==> src/rtl/mfp_audio_seq.sv <==
// Note sequencer that arbitrates five one-shot sound effects over a looping music track.
// Optional build macro MFP_AUDIO_SFX_PREEMPT_EN lets a higher-index sfx abort a playing lower one.
//
// state | meaning
// IDLE  | silent, waiting for a pending sfx or music_en
// ARB   | choose highest pending sfx, else music, else back to IDLE
// FETCH | rom_addr driven with the note pointer
// WAIT  | ROM word arrives; captured on the next edge
// PLAY  | tone output for dur ticks, then advance, loop or re-arbitrate
module mfp_audio_seq #(
  parameter int unsigned TICK_DIV   = 250000,
  parameter logic [6:0]  MUSIC_BASE = 7'h40
) (
  input  logic        HCLK,
  input  logic        HRESET,
  input  logic [4:0]  sfx_req,
  input  logic        music_en,
  output logic [6:0]  rom_addr,
  input  logic [24:0] rom_data,
  output logic [15:0] tone_half_period,
  output logic        tone_en,
  output logic [2:0]  active_id
);

  localparam int PW = (TICK_DIV > 1) ? $clog2(TICK_DIV) : 1;
  localparam logic [PW-1:0] PRESC_TOP = PW'(TICK_DIV - 1);

  typedef enum logic [2:0] {S_IDLE, S_ARB, S_FETCH, S_WAIT, S_PLAY} state_t;

  state_t      state, state_nxt;
  logic [4:0]  pending, pend_clr, req_all;
  logic [6:0]  ptr, ptr_nxt, music_ptr, music_ptr_nxt;
  logic        cur_music, cur_music_nxt;
  logic [2:0]  cur_sfx, cur_sfx_nxt, top_sfx;
  logic [PW-1:0] presc;
  logic [7:0]  ticks_left;
  logic        note_last;
  logic        tick, play_end, any_pend, sfx_hit, last_entry;

  assign tick       = (presc == '0);
  assign any_pend   = |pending;
  assign req_all    = pending | sfx_req;
  assign sfx_hit    = |req_all;
  assign play_end   = tick && (ticks_left == 8'd1);
  // sfx never leaves its 8-entry window; music wraps at the top of the ROM
  assign last_entry = note_last || (cur_music ? (ptr == 7'h7F) : (ptr[2:0] == 3'd7));

  always_comb begin
    top_sfx = 3'd0;
    for (int i = 0; i < 5; i++)
      if (pending[i]) top_sfx = 3'(i);
  end

`ifdef MFP_AUDIO_SFX_PREEMPT_EN
  logic hi_req;
  always_comb begin
    hi_req = 1'b0;
    for (int i = 0; i < 5; i++)
      if (req_all[i] && (3'(i) > cur_sfx)) hi_req = 1'b1;
  end
`endif

  always_ff @(posedge HCLK) begin
    if (HRESET) state <= S_IDLE;
    else        state <= state_nxt;
  end

  always_comb begin
    state_nxt = state;
    case (state)
      S_IDLE:  if (any_pend || music_en) state_nxt = S_ARB;
      S_ARB:   state_nxt = (any_pend || music_en) ? S_FETCH : S_IDLE;
      S_FETCH: state_nxt = S_WAIT;
      S_WAIT:  state_nxt = S_PLAY;
      S_PLAY: begin
        if (cur_music) begin
          if (sfx_hit)        state_nxt = S_ARB;
          else if (!music_en) state_nxt = S_IDLE;
          else if (play_end)  state_nxt = S_FETCH;
        end else begin
          if (play_end) state_nxt = last_entry ? S_ARB : S_FETCH;
`ifdef MFP_AUDIO_SFX_PREEMPT_EN
          if (hi_req) state_nxt = S_ARB;
`endif
        end
      end
      default: state_nxt = S_IDLE;
    endcase
  end

  always_comb begin
    ptr_nxt       = ptr;
    music_ptr_nxt = music_ptr;
    pend_clr      = '0;
    cur_music_nxt = cur_music;
    cur_sfx_nxt   = cur_sfx;
    case (state)
      S_ARB: begin
        if (any_pend) begin
          pend_clr      = 5'b00001 << top_sfx;
          ptr_nxt       = {1'b0, top_sfx, 3'b000};
          cur_music_nxt = 1'b0;
          cur_sfx_nxt   = top_sfx;
        end else if (music_en) begin
          ptr_nxt       = music_ptr;
          cur_music_nxt = 1'b1;
        end
      end
      S_PLAY: begin
        if (state_nxt == S_FETCH)
          ptr_nxt = (cur_music && last_entry) ? MUSIC_BASE : ptr + 7'd1;
        else if (cur_music && (state_nxt != S_PLAY))
          music_ptr_nxt = ptr;
      end
      default: ;
    endcase
  end

  // Prescaler restarts on PLAY entry so every note lasts whole ticks.
  always_ff @(posedge HCLK) begin
    if (HRESET)                         presc <= '0;
    else if (state == S_WAIT || tick)   presc <= PRESC_TOP;
    else                                presc <= presc - PW'(1);
  end

  always_ff @(posedge HCLK) begin
    if (HRESET) begin
      pending          <= '0;
      ptr              <= '0;
      music_ptr        <= MUSIC_BASE;
      cur_music        <= 1'b0;
      cur_sfx          <= '0;
      ticks_left       <= '0;
      note_last        <= 1'b0;
      tone_en          <= 1'b0;
      tone_half_period <= '0;
      active_id        <= '0;
      rom_addr         <= '0;
    end else begin
      pending   <= (pending & ~pend_clr) | sfx_req;
      ptr       <= ptr_nxt;
      music_ptr <= music_ptr_nxt;
      cur_music <= cur_music_nxt;
      cur_sfx   <= cur_sfx_nxt;

      if (state_nxt == S_FETCH) begin
        rom_addr  <= ptr_nxt;
        active_id <= cur_music_nxt ? 3'd1 : cur_sfx_nxt + 3'd2;
      end else if (state_nxt == S_IDLE) begin
        active_id <= '0;
      end

      if (state == S_WAIT) begin
        note_last        <= rom_data[24];
        tone_half_period <= rom_data[23:8];
        ticks_left       <= (rom_data[7:0] == 8'd0) ? 8'd1 : rom_data[7:0];
        tone_en          <= (rom_data[23:8] != 16'd0);
      end else begin
        if (state_nxt != S_PLAY) tone_en <= 1'b0;
        if (state == S_PLAY && tick) ticks_left <= ticks_left - 8'd1;
      end
    end
  end

endmodule
==> config.mk <==
export PLATFORM = ihp-sg13g2
export DESIGN_NAME = mfp_audio_seq
export DESIGN_NICKNAME = d
export VERILOG_FILES = /design/src/rtl/mfp_audio_seq.sv
export SDC_FILE = /design/constraint.sdc
export NUM_CORES = 1
export LEC_CHECK = 0
export BUFFER_PORTS_ARGS = -buffer_cell sg13g2_buf_2
export CORE_ASPECT_RATIO = 1.2
export CORE_MARGIN = 25
export CORE_UTILIZATION = 40
export CTS_CLUSTER_DIAMETER = 80
export DETAILED_ROUTE_END_ITERATION = 8
export PLACE_DENSITY_LB_ADDON = 0.05
export SLEW_MARGIN = 20
export SYNTH_ARGS = -nofsm -noshare
export SYNTH_HDL_FRONTEND = slang
export SYNTH_SLANG_ARGS = --single-unit
==> constraint.sdc <==
create_clock -name HCLK -period 3.3 [get_ports HCLK]
set_input_delay 0 -clock HCLK [delete_from_list [all_inputs] [get_ports HCLK]]
set_output_delay 0 -clock HCLK [all_outputs]
set_load 0.05 [all_outputs]
==> impl_metrics.json <==
{
  "synth-seq-area-share": 0.515,
  "drt_iter0_drc": 176,
  "hold_ws_ns": -0.00322,
  "fin_crit_ns": 2.17,
  "first_pass_iters": 4,
  "antenna_found_initial": 0,
  "viasPerCell": 5.63,
  "die_area_mm2": 0.0354,
  "port_buffers": 59,
  "diodes": 0,
  "num_vias": 3620,
  "track_usage": 0.0578,
  "grt_pass1_wl_um": 23300,
  "gp_congestion": 0.499,
  "hold_start": "HRESET",
  "period_share": 0.659,
  "min_path_cells": 3,
  "drv_cap": 0,
  "maxSlewViolCount": 0,
  "die_w_um": 176,
  "min_to": "music_ptr[2]",
  "grt_pass1_vias": 3741,
  "cts_inserted_buffers": 17,
  "nFillCells": 1073,
  "fin_area_mm2": 0.00982,
  "clockBufferDepth": 2,
  "worstSetupPathType": "reg2reg",
  "critPathRequiredTime_ns": 3.47,
  "routedWlPerCell_um": 23.1,
  "clk_pin_slew_ns": 0.03,
  "rsz0062_at_grt": "no",
  "synth_cell_type_count": 35,
  "rows": 39,
  "syn_avg_cell_area_um2": 16.3,
  "root_buffer": "buf_8",
  "dpl_cell_area_mm2": 0.00860,
  "hold_violations": 2,
  "io_pins": 60,
  "drc_errors": 0,
  "cp-end-kind": "register",
  "max_freq_ghz": 0.460,
  "hold_path.class": "in2reg",
  "cts_tree": "built",
  "cts.sinks": 80,
  "syn-cell-area_mm2": 0.00761,
  "maxSlewHeadroom": 0.842,
  "clock_latency_ns": 0.29,
  "start_util": 0.412,
  "outcome": "finished, violations left",
  "worstPathArrival_ns": 2.35,
  "dp_hpwl_um": 11400,
  "syn_inst": 467,
  "peakVddDrop_mv": 6.05,
  "reg2reg_from": "presc[0]",
  "coreArea_mm2": 0.0185,
  "failed_checks": "hold timing, fanout limit",
  "drv_fanout": 1,
  "grt_max_degree": 17,
  "final_nets": 678,
  "rr_endpoint": "music_ptr[0]",
  "htreeDepth": 4,
  "grt-ovfl-total": 0,
  "skew_ns": 0.00534,
  "area_growth_pct": 29.0,
  "power.leakage_nw": 594,
  "ff2ff_setup_slack_ns": 1.13,
  "ant_nets": 0,
  "critPathMaxFanout": 8,
  "ys_warn_count": 1,
  "die_y_um": 201,
  "powerDensity_mw_per_mm2": 313,
  "setup_viol": 0,
  "reg2regPathDepth": 7,
  "wirelength_um": 14800,
  "crit_path_start_kind": "register",
  "synth-seq-cells": 80,
  "tightest_slew_ns": 0.396,
  "setup-tns-final_ns": 0,
  "drive_gt1_frac": 0.131,
  "nWellTaps": 0
}
-- stage by stage --
stage	util	setup WS (ns)	hold slack, ns	power [mW]	instances
after detailed placement	0.466	1.15	0.177	2.02	597
final	0.532	1.13	-0.00322	3.07	643
after global routing	0.532	0.887	0.0128	3.19	643
after CTS	0.532	1.10	0.000601	3.09	643
after global placement	0.466	1.21	0.173	2.01	597
after floorplan	-	1.51	0.0945	1.92	546
-- layer usage --
layer / track usage / routed length (um) / up-vias
Metal1: - / - / 1952
Metal2: 0.153 / 8550 / 1626
Metal3: 0.0858 / 6140 / 42
Metal4: 0 / 154 / 0
Metal5: 0 / 0 / -
-- worst max-delay path, stage by stage (launching register included) --
cell,delay [ns]
dfrbpq_1,0.21
or4_1,0.28
nor4_2,0.34
nand3_1,0.21
o21ai_1,0.30
or2_2,0.19
and4_1,0.31
mux2_1,0.21
-- what timing repair did --
item / CTS / global route
endpoints found under the hold margin: 29 / 0
resized for setup: 0 / 0
setup buffers: 0 / 0
hold buffers: 29 / 0
-- layout by cell type (no fill, tap or decap), types with 5 or more instances in the layout --
| master | Yosys | final |
|---|---|---|
| or2_1 | 6 | 6 |
| nand2_1 | 52 | 52 |
| xnor2_1 | 13 | 13 |
| o21ai_1 | 35 | 35 |
| nor3_1 | 16 | 16 |
| nand3_1 | 12 | 12 |
| dfrbpq_1 | 80 | 80 |
| buf_16 | 0 | 16 |
| a22oi_1 | 7 | 7 |
| a221oi_1 | 5 | 5 |
| nor2b_1 | 18 | 18 |
| buf_1 | 21 | 23 |
| mux2_1 | 11 | 11 |
| xor2_1 | 8 | 8 |
| and2_1 | 7 | 7 |
| nor2_1 | 34 | 34 |
| dlygate4sd3_1 | 0 | 29 |
| buf_2 | 5 | 59 |
| a21oi_1 | 67 | 67 |
| nor4_1 | 12 | 12 |
| inv_1 | 20 | 20 |
| tiehi | 1 | 80 |
-- cell type report --
cell class / instances / area [um^2] / area share
clock buffers: 17 / 749 / 0.0763
inverters: 20 / 109 / 0.0111
multi-input cells: 335 / 3290 / 0.335
flip-flops and latches: 80 / 3920 / 0.399
tie cells: 80 / 581 / 0.0591
repair buffers: 111 / 1180 / 0.120
-- report_power, final --
group / internal, mW / total (mW) / switching, mW
combinational: 0.190 / 0.461 / 0.271
clock: 0.724 / 1.03 / 0.307
sequential: 1.50 / 1.58 / 0.0752
-- registers in the layout (all words and copies together) (netlist names) --
register / cells
presc: 18
tone_en: 1
cur_sfx: 3
music_ptr: 7
note_last: 1
ptr: 7
tone_half_period: 16
pending: 5
ticks_left: 8
rom_addr: 7
active_id: 3
state: 3
cur_music: 1
-- cell usage after synthesis, drive strengths merged --
cell	n	share of area
dfrbpq	80	0.51
a21oi	67	0.080
nand2	54	0.052
nor2	35	0.034
o21ai	35	0.042
buf	31	0.038
inv	20	0.014
nor2b	18	0.021
nor3	17	0.021
nor4	15	0.026
xnor2	13	0.025
nand3	12	0.014
mux2	11	0.026
xor2	8	0.015
a22oi	7	0.010
and2	7	0.0083
or2	7	0.0086
a221oi	5	0.0095
nand2b	4	0.0048
nand4	4	0.0057
a21o	3	0.0050
and4	3	0.0057
or3	3	0.0050
or4	3	0.0057
and3	2	0.0033
nand3b	2	0.0033
tiehi	1	0.00095
-- worst max path at each step --
stage	from	end	cells past startpoint
after CTS	presc[0]	music_ptr[0]	7
after global routing	presc[0]	ptr[2]	9
after detailed placement	presc[0]	music_ptr[0]	7
after floorplan	presc[0]	music_ptr[0]	11
after global placement	presc[0]	ptr[2]	9
final	presc[0]	music_ptr[0]	7
-- kinds of logic (layout without fill, tap and decap cells) --
family,count (synthesis),after routing,synth area share
AO/OA/AOI/OAI,117,117,0.146
XOR/XNOR,21,21,0.0400
buffers and inverters,51,148,0.0522
flip-flops,80,80,0.515
multiplexers,11,11,0.0262
other,1,80,0.000954
AND/OR/NAND/NOR,186,186,0.220
No activity file was read; power rests on OpenSTA's default activity.
